`src/rtl/sb_stream_source.sv`:
```
// sb_stream_source
//
// Switchboard stream traffic generator. On an accepted start it emits
// NUM_WORDS counter-valued payload words (seed, seed+1, ... mod 2^64 in the
// low 64 bits, upper bits zero), framed into packets of BURST_LEN words via
// 'last'. It then sends one all-ones terminator word and parks in DONE.
//
// Parameters
//   DW        data width (>= 128 so a payload word never equals the terminator)
//   DESTW     dest width
//   NUM_WORDS payload words per run (>= 1)
//   BURST_LEN words per packet (>= 1)
//
// Ports
//   clk        rising-edge clock
//   nreset     asynchronous active-low reset; aborts a run immediately
//   start      one-cycle run request, honoured only in IDLE or DONE
//   seed       first payload value, captured on accepted start
//   dest_base  dest for the whole run, captured on accepted start
//   data       stream data
//   dest       stream dest
//   last       end-of-packet marker
//   valid      beat present
//   ready      sink accepts the beat
//   busy       high while sending payload or terminator
//   done       high once the terminator has been accepted
//
// All outputs are registered, so valid never depends combinationally on ready.

module sb_stream_source #(
  parameter int DW        = 256,
  parameter int DESTW     = 32,
  parameter int NUM_WORDS = 16,
  parameter int BURST_LEN = 4
) (
  input  logic             clk,
  input  logic             nreset,
  input  logic             start,
  input  logic [63:0]      seed,
  input  logic [DESTW-1:0] dest_base,
  output logic [DW-1:0]    data,
  output logic [DESTW-1:0] dest,
  output logic             last,
  output logic             valid,
  input  logic             ready,
  output logic             busy,
  output logic             done
);

  // Counters are sized one bit wider than strictly needed so that the
  // incremented value after the final word never aliases back to zero.
  localparam int KW = $clog2(NUM_WORDS + 1);
  localparam int BW = $clog2(BURST_LEN + 1);

  localparam logic [KW-1:0] K_LAST = KW'(NUM_WORDS - 1);
  localparam logic [BW-1:0] B_LAST = BW'(BURST_LEN - 1);

  // A one-word run or one-word packets make the very first beat a 'last'.
  localparam logic FIRST_LAST = (NUM_WORDS == 1) || (BURST_LEN == 1);

  typedef enum logic [1:0] {
    IDLE,
    SEND,
    TERM,
    DONE
  } state_t;

  state_t          state;
  logic [KW-1:0]   k;
  logic [BW-1:0]   b;
  logic [63:0]     seed_q;

  logic            hs;
  logic [KW-1:0]   k_next;
  logic [BW-1:0]   b_next;
  logic            last_next;

  function automatic logic [DW-1:0] payload(input logic [63:0] word);
    return {{(DW-64){1'b0}}, word};
  endfunction

  // Index of the beat that follows the current one once it is accepted.
  // The burst counter restarts after any beat that carried 'last'.
  always_comb begin
    hs        = valid && ready;
    k_next    = k + KW'(1);
    b_next    = last ? '0 : b + BW'(1);
    last_next = (b_next == B_LAST) || (k_next == K_LAST);
  end

  // Data, dest and last are only rewritten on a handshake (or on start, when
  // valid is low), which keeps the beat stable while the sink stalls.
  always_ff @(posedge clk or negedge nreset) begin
    if (!nreset) begin
      state  <= IDLE;
      k      <= '0;
      b      <= '0;
      seed_q <= '0;
      data   <= '0;
      dest   <= '0;
      last   <= 1'b0;
      valid  <= 1'b0;
      busy   <= 1'b0;
      done   <= 1'b0;
    end else begin
      case (state)
        IDLE, DONE: begin
          if (start) begin
            state  <= SEND;
            seed_q <= seed;
            dest   <= dest_base;
            k      <= '0;
            b      <= '0;
            data   <= payload(seed);
            last   <= FIRST_LAST;
            valid  <= 1'b1;
            busy   <= 1'b1;
            done   <= 1'b0;
          end
        end

        SEND: begin
          if (hs) begin
            k <= k_next;
            b <= b_next;
            if (k == K_LAST) begin
              state <= TERM;
              data  <= '1;
              last  <= 1'b1;
            end else begin
              data <= payload(seed_q + 64'(k_next));
              last <= last_next;
            end
          end
        end

        TERM: begin
          if (hs) begin
            state <= DONE;
            valid <= 1'b0;
            busy  <= 1'b0;
            done  <= 1'b1;
            last  <= 1'b0;
          end
        end
      endcase
    end
  end

endmodule

```
`config.mk`:
```
export PLATFORM = ihp-sg13g2
export DESIGN_NAME = sb_stream_source
export DESIGN_NICKNAME = d
export VERILOG_FILES = /design/src/rtl/sb_stream_source.sv
export SDC_FILE = /design/constraint.sdc
export NUM_CORES = 1
export LEC_CHECK = 0
export BUFFER_PORTS_ARGS = -buffer_cell sg13g2_buf_1
export CORE_MARGIN = 24
export CORE_UTILIZATION = 47
export DETAILED_ROUTE_END_ITERATION = 12
export GPL_TIMING_DRIVEN = 0
export MAX_ROUTING_LAYER = Metal4
export PLACE_DENSITY = 0.78
export SLEW_MARGIN = 5
export SYNTH_ARGS = -nofsm -noshare
export SYNTH_HDL_FRONTEND = slang
export SYNTH_SLANG_ARGS = --single-unit
```
`constraint.sdc`:
```
create_clock -name clk -period 1.7 [get_ports clk]
set_clock_uncertainty 0.05 [all_clocks]
set_input_delay 0.17 -clock clk [delete_from_list [all_inputs] [get_ports clk]]
set_output_delay 0.17 -clock clk [all_outputs]
set_load 0.05 [all_outputs]
```
* Yosys cells after proc, flatten, opt, wreduce, memory -nomap -nowiden
Cells that the tools add are included.
Storage, ports and cells: output and inout port bits 292, register bits after elaboration 365
Operators by class: mux-type cells 25, $add $sub $neg 3, reduce and logical (&&, ||, !) cells 11, equal/unequal tests 10
Operators by type and width (number):
- 2-to-1 mux 256 bit | 3
- one-hot mux 256 bit (2 select lines) | 1
- adder 64 x 5 -> 64 bit | 1
- == test 5 x 4 -> 1 bit, second input constant | 2
- 2-to-1 mux 5 bit | 2
- one-hot mux 5 bit (2 select lines) | 1
- 2-to-1 mux 3 bit | 3
- AND reduction 3 bit | 3
- 2-to-1 mux 2 bit | 4
- != test 2 bit, second input constant | 4
- 2-to-1 mux 1 bit | 6
- one-hot mux 2 bit (3 select lines) | 1
- one-hot mux 3 bit (2 select lines) | 1
- adder 5 x 1 -> 5 bit, second input constant | 1
- == test 2 bit, second input constant | 2
- one-hot mux 1 bit (2 select lines) | 2
- AND reduction 4 bit | 1
- nonzero test 2 bit | 2
- adder 3 x 1 -> 3 bit, second input constant | 1
- == test 3 x 2 -> 1 bit, second input constant | 1
- one-hot mux 1 bit (3 select lines) | 1
- == test 2 x 1 -> 1 bit, second input constant | 1
- logical NOT 2 bit | 1
- AND reduction 2 bit | 1
- other kinds (3) | 3

* Logic depth before layout (Yosys ltp)
Gate-level depths: netlist of run 1.
depth in word-level cells 7, depth in mapped cells 12

* Worst setup path before layout of run 1
No wires, ideal clock.
kind reg-to-output, from register data[254] (netlist name), to output port data[100], required time 1.480 ns, cell stages (with the launch flop) 2, arrival 1.949 ns, setup slack -0.469 ns, path through dfrbpq_1 > buf_1
RTL lines:
- end, declared | line 41 | output logic [DW-1:0] data,

* Worst setup path after layout of run 1
from register k[1], to register data[43]
Between the ends: cells in the longest elaborated chain, start to end 5, elaborated cells between the ends (all ways) 6, those cells by class add/sub: 2; eq/ne: 1; mux: 3
RTL lines:
- start, declared | line 69 | logic [KW-1:0] k;
- start signal, assigned | line 124 | k <= k_next;
- adder 5 x 1 -> 5 bit | line 86 | k_next = k + KW'(1);
- adder 64 x 5 -> 64 bit | line 131 | data <= payload(seed_q + 64'(k_next));
- 2-to-1 mux 256 bit (*) | line 126 | if (k == K_LAST) begin
- 2-to-1 mux 256 bit (*) | line 123 | if (hs) begin
- one-hot mux 256 bit (2 select lines) (*) | line 106 | case (state)
- end signal, assigned | line 114 | data <= payload(seed);
- end signal, assigned | line 131
Mark *: on every way between the ends. The rest lies on a longest branch, timed or not. The select of a mux whose other input is x is not followed. A chain may end at the register's enable or synchronous reset.

==> impl_metrics.ini, run 1 <==
[routing]
ant_nets = 0
vias = 14000
drt_wl_total_um = 81900
drt-pass1-iter-count = 5
drc = 0
viasPerCell = 7.07
drtIter0Drc = 2191
wire_per_inst_um = 41.4

[logic_synthesis]
synth.most_common_cell = buf_1
synth_seq_cells = 174
yosysWarnings = 1
synth_area_leaders = dfrbpq_1 (46%), buf_1 (10%), mux2_1 (8.8%)
synth_top_area_share_pct = 45.7
netlist_instances = 1200
avgSynthCellArea_um2 = 15.5
synth_cell_types = 31
seq_area_frac_synth_pct = 45.7
synthTopCellsByCount = buf_1 (261), dfrbpq_1 (174), mux2_1 (91)
synth_top_cell_by_area = dfrbpq_1
synth_nets = 1300
synth_area_um2 = 18700
ys.flop_type = dfrbpq_1

[cts]
cts_buffers = 49
clock_sinks = 174
cts_tree = built
htree_levels = 5
clock_tree.buffer_depth = 3
path_clk_slew_ps = 30
cts_root_buf = buf_8
clk_latency_ps = 380

[global_routing]
antenna_found_initial = 0
grt_pass1_vias = 11900
grt_max_degree = 17
grt_overflow = 0
grt_util_all_layers_pct = 20.6
grt_pass1_wl_um = 101000

[job]
drv_cap = 0

[power_and_ir_drop]
p_int_mw = 16.3
combPwrFrac_pct = 52.4
power_frac_clock_pct = 14.9
vdd_drop_max_v = 0.0377
p_seq_share_pct = 32.8
switching_power_mw = 12.8
sw_frac_of_total_pct = 44.1
leakage_nw = 983
p_per_area_nw_per_um2 = 1020

[cells_and_area]
fillCellCount = 1456
antenna_cells = 0
drive_gt1_share_pct = 18.5
final_nets = 2067
synthToLayoutAreaGrowth_pct = 52.4
postLayoutCellArea_um2 = 28400

[sta]
finalHoldViolCount = 0
relSlewSlack_pct = 86.6
fin_crit_sh_pct = 119
setup-tns-final_ps = -12970
layout_setup_ws_ps = -322
tightestPinTransition_ps = 336
fmax_mhz = 495
rsz0062_at_grt = yes
drv_fanout = 1
min_period_ps = 2020
drv_slew = 0
setup_violations = 72

[floorplanning]
nWellTaps = 0
die-area_um2 = 61100
fp.dieH_um = 247
core_area_um2 = 39200
die_x_um = 247
ioPinCount = 392
rows = 52
initial_core_util_pct = 47.7

[setup_path]
start_kind = flip-flop
worstSetupPathType = flip-flop to flip-flop
crit_path_max_fanout = 5
cp-end-kind = flip-flop
arrival_ps = 2200
required_ps = 1870

[placement]
place.gp.congestion = 0.851
place_area_um2 = 22400
dp_hpwl_um = 51100
port_buffers = 391

[run_status]
violations = fanout limit, setup timing
status = complete, but fails checks

[min_path]
min_path_type = primary input to flip-flop
## timing repair
action | in CTS | in global routing
endpoints found under the setup margin | 209 | 191
hold endpoints to repair | 111 | 0
setup buffers | 73 | 55
hold buffers | 96 | 0
pin swaps | 56 | 55
resized for setup | 238 | 156
## critical path, stage by stage (launching register included)
cell	delay, ps
dfrbpq_2	200
buf_8	80
buf_1	100
nand3_1	210
xnor2_1	200
a221oi_1	90
buf_4	130
nor3_2	150
buf_8	130
buf_16	70
buf_16	70
buf_1	130
a21oi_2	110
nor4_2	140
## registers in the layout (all words and copies together), names as in the netlist
| register | flops |
|---|---|
| k | 5 |
| data | 65 |
| dest | 32 |
| busy | 1 |
| last | 1 |
| seed_q | 64 |
| b | 3 |
| state | 2 |
| done | 1 |
## power groups by stage
| stage | clock, mW | sequential, mW | combinational [mW] |
|---|---|---|---|
| after floorplan | 0 | 10.9 | 6.93 |
| after global placement | 0 | 9.38 | 11.7 |
| after detailed placement | 0 | 9.23 | 12.4 |
| after CTS | 4.20 | 9.29 | 13.5 |
| after global routing | 4.45 | 9.63 | 15.8 |
| final | 4.33 | 9.53 | 15.2 |
## cell usage in the layout (no fill, tap or decap), types with 16 or more instances in the layout
cell type / n
buf_1: 701
a21oi_2: 22
mux2_1: 91
nor4_2: 38
nand2_1: 66
nand2b_1: 36
and2_1: 18
and3_1: 16
nor3_1: 63
or3_1: 18
buf_16: 29
buf_4: 39
nand3_1: 26
o21ai_1: 76
dfrbpq_1: 160
buf_2: 120
dlygate4sd3_1: 96
a221oi_1: 18
and4_1: 33
buf_8: 72
inv_1: 45
nor2_1: 47
a21oi_1: 43
## metrics by stage
stage	instances	worst slack [ps]	hold WS [ps]	power, mW	utilization, %
4_1_cts	1934	-100	9.12	26.9	69.6
5_1_grt	1979	-351	16.7	29.8	72.6
2_1_floorplan	1200	103	216	17.9	-
6_report	1979	-322	39.9	29.1	72.6
3_5_place_dp	1721	-1000	224	21.6	57.3
3_3_place_gp	1591	-2920	226	21.1	54.9
## final cells by class
| class | instances | area [um^2] | share of cell area (%) |
|---|---|---|---|
| Sequential cell | 174 | 8550 | 30.1 |
| Multi-Input combinational cell | 703 | 8320 | 29.3 |
| Timing Repair Buffer | 735 | 7460 | 26.2 |
| Buffer | 273 | 2360 | 8.28 |
| Clock buffer | 49 | 1500 | 5.29 |
| Inverter | 31 | 169 | 0.593 |
| Clock inverter | 14 | 76.2 | 0.268 |
## per-layer routing
| layer | wire length, um | vias to the layer above | part of all wire (%) | global-route usage [%] |
|---|---|---|---|---|
| Metal1 | - | 5704 | - | - |
| Metal2 | 34900 | 6633 | 43 | 35.1 |
| Metal3 | 33900 | 1648 | 41 | 22.4 |
| Metal4 | 13100 | 0 | 16 | 3.62 |
| Metal5 | 0 | - | 0 | - |
## kinds of logic after synthesis
kind of cell,count (synthesis),synth area share [%]
buffers and inverters,323,13.2
AND/OR/NAND/NOR,426,22.1
XOR/XNOR,13,1.01
flip-flops,174,45.7
AO/OA/AOI/OAI,173,9.11
multiplexers,91,8.85
## final timing paths
check	to	slack, ps	cells after the start	from
max	data[43]$_DFFE_PN0P_	-320	13	k[1]$_DFFE_PN0P_
max in group asynchronous	dest[17]$_DFFE_PN0P_	590	6	nreset
min reg2reg	done$_DFFE_PN0P_	240	2	done$_DFFE_PN0P_
max reg2reg	data[43]$_DFFE_PN0P_	-320	13	k[1]$_DFFE_PN0P_
min in group asynchronous	seed_q[22]$_DFFE_PN0P_	290	3	nreset
min	seed_q[62]$_DFFE_PN0P_	40	2	seed[62]
Note: power is estimated with default switching activity, not from simulation.
==> inputs of run 2 (changes only) <==
--- a/config.mk
+++ b/config.mk
@@ -8,6 +8,7 @@
 export BUFFER_PORTS_ARGS = -buffer_cell sg13g2_buf_1
 export CORE_MARGIN = 24
 export CORE_UTILIZATION = 47
+export CTS_BUF_LIST = sg13g2_buf_8
 export DETAILED_ROUTE_END_ITERATION = 12
 export GPL_TIMING_DRIVEN = 0
 export MAX_ROUTING_LAYER = Metal4
==> impl_metrics.ini, run 2 (synthesis gave the netlist of run 1 again) <==
[floorplanning]
fp.dieH_um = 247
die-area_um2 = 61100
core_area_um2 = 39200
ioPinCount = 392
die_x_um = 247
initial_core_util_pct = 47.7
nWellTaps = 0
rows = 52

[routing]
wire_per_inst_um = 37.3
drt-pass1-iter-count = 5
wl_metal4_um = 9280
drc = 0
dr_wl_metal3_um = 31100
wl_metal2_um = 31500
top_layer_used = Metal4
ant_nets = 0
viasPerCell = 6.56
vias = 12600
drtIter0Drc = 1511
drt_wl_total_um = 71900

[setup_path]
start_kind = flip-flop
required_ps = 1790
critical_path.startpoint = k[1]$_DFFE_PN0P_
reg2reg_from = k[1]$_DFFE_PN0P_
cp-end-kind = flip-flop
reg2reg_slack_ps = -200
reg2reg_depth = 13
crit_path_max_fanout = 8
worstSetupPathType = flip-flop to flip-flop
r2r_end = data[40]$_DFFE_PN0P_
arrival_ps = 1990

[run_status]
status = complete, but fails checks
violations = fanout limit, setup timing

[cells_and_area]
final_common_cell = buf_1
antenna_cells = 0
drive_gt1_share_pct = 15.6
synthToLayoutAreaGrowth_pct = 45.7
largest-register = data
fin_cells = 1927
final_nets = 2015
fin_util_pct = 69.4
most-common-layout-cells = buf_1 (722), dfrbpq_1 (165), buf_2 (95)
reg_top3 = data: 65 flops, seed_q: 64 flops, dest: 32 flops
largest_register_ffs = 65

[sta]
drv_fanout = 1
rsz0062_at_grt = yes
min_period_ps = 1900
tightestPinTransition_ps = 337
setup_violations = 57
fin_crit_sh_pct = 112
finalHoldViolCount = 0
fmax_mhz = 526
layout_setup_ws_ps = -201
drv_slew = 0
relSlewSlack_pct = 86.5

[global_routing]
grt_pass1_wl_um = 95200
grt_pass1_vias = 11300
grt_max_degree = 17
grt_overflow = 0
grt_util_all_layers_pct = 19.4
antenna_found_initial = 0

[min_path]
min_path_type = primary input to flip-flop
min_from = seed[14]
hold_path_depth = 3
min_to = seed_q[14]$_DFFE_PN0P_

[power_and_ir_drop]
vdd_drop_max_v = 0.0165
p_per_area_nw_per_um2 = 999
power_mw = 27.2
leakage_nw = 1020

[cts]
cts_tree = built
cts_buffers = 49
clock_sinks = 174
cts_root_buf = buf_8
clock_tree.buffer_depth = 3
path_clk_slew_ps = 30
htree_levels = 5
clk_latency_ps = 310

[job]
drv_cap = 0

[placement]
place.gp.congestion = 0.851
dp_hpwl_um = 51100
dp_cells = 1721
port_buffers = 391
[run 2: cell count changes in the layout (fill, tap and decap cells not counted), sizes merged]
cell         before  now
buf             961  940
dlygate4sd3      96   65
[run 2: timing repair]
| action | 4_1_cts | 5_1_grt |
|---|---|---|
| endpoints found under the setup margin | 165 | 170 |
| setup buffers | 54 | 44 |
| hold buffers | 44 | 21 |
| gates resized for setup | 218 | 96 |
| pin swaps | 63 | 55 |
| hold endpoints to repair | 44 | 21 |
[run 2: area by class of cell]
cell class,instances,area (um^2)
sequential,174,8540
inverter,31,169
timing repair buffer,678,6620
clock inverter,14,76.2
clock buffer,49,1160
buffer,278,2450
multi-input combinational,703,8180
fill,1624,12000
[run 2: worst max-delay path by stage]
stage                                   to  slack [ps]
finish                data[40]$_DFFE_PN0P_        -200
floorplan             data[63]$_DFFE_PN0P_         100
detailed placement    data[27]$_DFFE_PN0P_       -1000
global route          data[46]$_DFFE_PN0P_        -300
CTS                   data[27]$_DFFE_PN0P_         -80
global placement    seed_q[33]$_DFFE_PN0P_       -2920
[run 2: metal layers]
| layer | vias up | global-route usage (%) |
|---|---|---|
| Metal5 | - | - |
| Metal2 | 5906 | 33.4 |
| Metal4 | 0 | 2.55 |
| Metal3 | 1146 | 21.7 |
| Metal1 | 5591 | - |
[run 2: where the power goes]
part           internal, mW  switching (mW)  total [mW]
Clock                  2.14            1.32        3.45
Combinational          4.80            9.51        14.3
Sequential             8.35            1.04        9.39
[run 2: critical path: stages, from the launching register on]
cell	delay, ps
dfrbpq_2	190
buf_8	80
nand4_1	130
buf_4	120
xnor2_1	130
buf_1	150
nor2_1	50
buf_4	100
buf_16	80
buf_16	80
buf_16	80
nor2_2	180
a21oi_1	140
nor4_1	180
[run 2: through the flow]
step	instance area, um^2	setup TNS [ps]	setup WS [ps]	hold slack, ps
6_report	27200	-6310	-201	18.7
5_1_grt	27200	-11280	-297	-1.51
4_1_cts	26100	-502	-84.6	0.0400
3_5_place_dp	22400	-51940	-1000	224
3_3_place_gp	21500	-511990	-2920	226
2_1_floorplan	18700	0	103	216
==> inputs of run 3 (changes only) <==
--- a/config.mk
+++ b/config.mk
@@ -6,6 +6,7 @@
 export NUM_CORES = 1
 export LEC_CHECK = 0
 export BUFFER_PORTS_ARGS = -buffer_cell sg13g2_buf_1
+export CORE_ASPECT_RATIO = 1.5
 export CORE_MARGIN = 24
 export CORE_UTILIZATION = 47
 export CTS_BUF_LIST = sg13g2_buf_8
==> impl_metrics.ini, run 3 (synthesis gave the netlist of run 1 again) <==
[power_and_ir_drop]
vdd_drop_max_v = 0.0131
combPwrFrac_pct = 52.6
leakage_nw = 965
p_int_mw = 15.1
power_frac_clock_pct = 12.8
sw_frac_of_total_pct = 44.0
switching_power_mw = 11.9
p_per_area_nw_per_um2 = 983
p_seq_share_pct = 34.7

[floorplanning]
die_x_um = 211
fp.dieH_um = 292
initial_core_util_pct = 48.3
rows = 63
die-area_um2 = 61500
nWellTaps = 0
core_area_um2 = 38600
ioPinCount = 392

[setup_path]
worstSetupPathType = flip-flop to flip-flop
crit_family = simple AND/OR/NAND/NOR gates
start_kind = flip-flop
slowest_delay_ps = 240
slowest_stage = and4_2
required_ps = 1830
critical_path.cell_chain = buf_8 -> and4_1 -> and4_2 -> nand4_1 -> buf_4 -> buf_8 -> buf_16 -> nor2_2 -> buf_2 -> buf_2 -> a21oi_2 -> nor3_2
cp-end-kind = flip-flop
arrival_ps = 2000
crit_buf_inv = 6
crit_path_max_fanout = 8

[routing]
vias = 12800
drt_wl_total_um = 74300
wire_per_inst_um = 38.5
viasPerCell = 6.65
drt-pass1-iter-count = 5
ant_nets = 0
drtIter0Drc = 1307
drc = 0

[sta]
min_period_ps = 1870
finalHoldViolCount = 0
layout_setup_ws_ps = -169
rsz0062_at_grt = yes
drv_slew = 0
tightestPinTransition_ps = 323
setup_violations = 49
relSlewSlack_pct = 87.1
fmax_mhz = 535
drv_fanout = 1
fin_crit_sh_pct = 110

[cells_and_area]
fin_cells = 1928
final_common_cell = buf_1
postLayoutCellArea_um2 = 27500
final_nets = 2016
largest_register_ffs = 65
antenna_cells = 0
synthToLayoutAreaGrowth_pct = 47.2
largest-register = data
most-common-layout-cells = buf_1 (722), dfrbpq_1 (163), buf_2 (95)
drive_gt1_share_pct = 17.3
reg_top3 = data: 65 flops, seed_q: 64 flops, dest: 32 flops

[global_routing]
grt_util_all_layers_pct = 19.9
antenna_found_initial = 0
grt_overflow = 0
grt_pass1_wl_um = 96700
grt_use_metal3_pct = 21.4
metal2_usage_pct = 35.3
top_usage_layer = Metal2
grt_max_degree = 17
grt_pass1_vias = 11300
global_route.usage.metal4_pct = 2.54

[cts]
clock_tree.buffer_depth = 3
path_clk_slew_ps = 30
clock_sinks = 174
cts_root_buf = buf_8
htree_levels = 5
clk_latency_ps = 320
cts_tree = built
cts_buffers = 49

[placement]
place_area_um2 = 22500
place_ws_ps = -977
dp_cells = 1723
dp_hpwl_um = 52800
place.gp.congestion = 0.917
port_buffers = 391

[min_path]
min_path_type = primary input to flip-flop

[run_status]
violations = fanout limit, setup timing
status = complete, but fails checks

[job]
drv_cap = 0
## run 3: changes by cell type in the layout (fill, tap and decap cells not counted), sizes merged
cell / delta
dlygate4sd3: +2
buf: -1
## run 3: routing by layer
layer	share of wire (%)	wire length, um
Metal5	0	0
Metal2	44	32800
Metal4	13	9790
Metal3	43	31700
## run 3: final timing paths
check	cells past startpoint	start	end	slack (ps)
max	12	seed_q[6]$_DFFE_PN0P_	data[45]$_DFFE_PN0P_	-170
min	2	dest_base[26]	dest[26]$_DFFE_PN0P_	10
max reg2reg	12	seed_q[6]$_DFFE_PN0P_	data[45]$_DFFE_PN0P_	-170
min reg2reg	2	data[9]$_DFFE_PN0P_	data[9]$_DFFE_PN0P_	250
max in group asynchronous	5	nreset	dest[27]$_DFFE_PN0P_	580
min in group asynchronous	3	nreset	seed_q[23]$_DFFE_PN0P_	400
## run 3: per-stage QoR
stage          utilization (%)  TNS, ps  hold WS (ps)  total power [mW]
2_1_floorplan                -        0           216              17.9
3_3_place_gp              55.6  -517220           225              21.1
3_5_place_dp              58.1   -52290           227              21.6
4_1_cts                   67.2     -254         0.233              25.8
5_1_grt                   71.1    -7890          2.98              27.9
6_report                  71.1    -3550          14.4              27.0
## run 3: repair_timing
item,in CTS,in global routing
endpoints found under the hold margin,44,23
setup buffers,58,38
endpoints found under the setup margin,185,168
gates resized for setup,202,148
hold buffers,44,23
pin swaps,44,86
## run 3: area by class of cell
| cell class | count | area, um^2 |
|---|---|---|
| inverter | 31 | 169 |
| sequential | 174 | 8540 |
| multi-input combinational | 703 | 8400 |
| timing repair buffer | 681 | 6660 |
| clock inverter | 14 | 76.2 |
| fill | 1598 | 11200 |
| clock buffer | 49 | 1160 |
| buffer | 276 | 2470 |
## run 3: worst register-to-register path, delay by kind of cell, from the launching register on
family / cells / stage delay (ps)
AO/OA/AOI/OAI: 1 / 70
buffers and inverters: 6 / 580
flip-flops: 1 / 200
AND/OR/NAND/NOR: 5 / 820
## run 3: power groups by stage
stage / registers [mW] / logic, mW / clock network [mW]
final: 9.37 / 14.2 / 3.44
after global routing: 9.50 / 14.8 / 3.59
after CTS: 9.25 / 13.1 / 3.39
after detailed placement: 9.19 / 12.4 / 0
after global placement: 9.35 / 11.8 / 0
after floorplan: 10.9 / 6.93 / 0
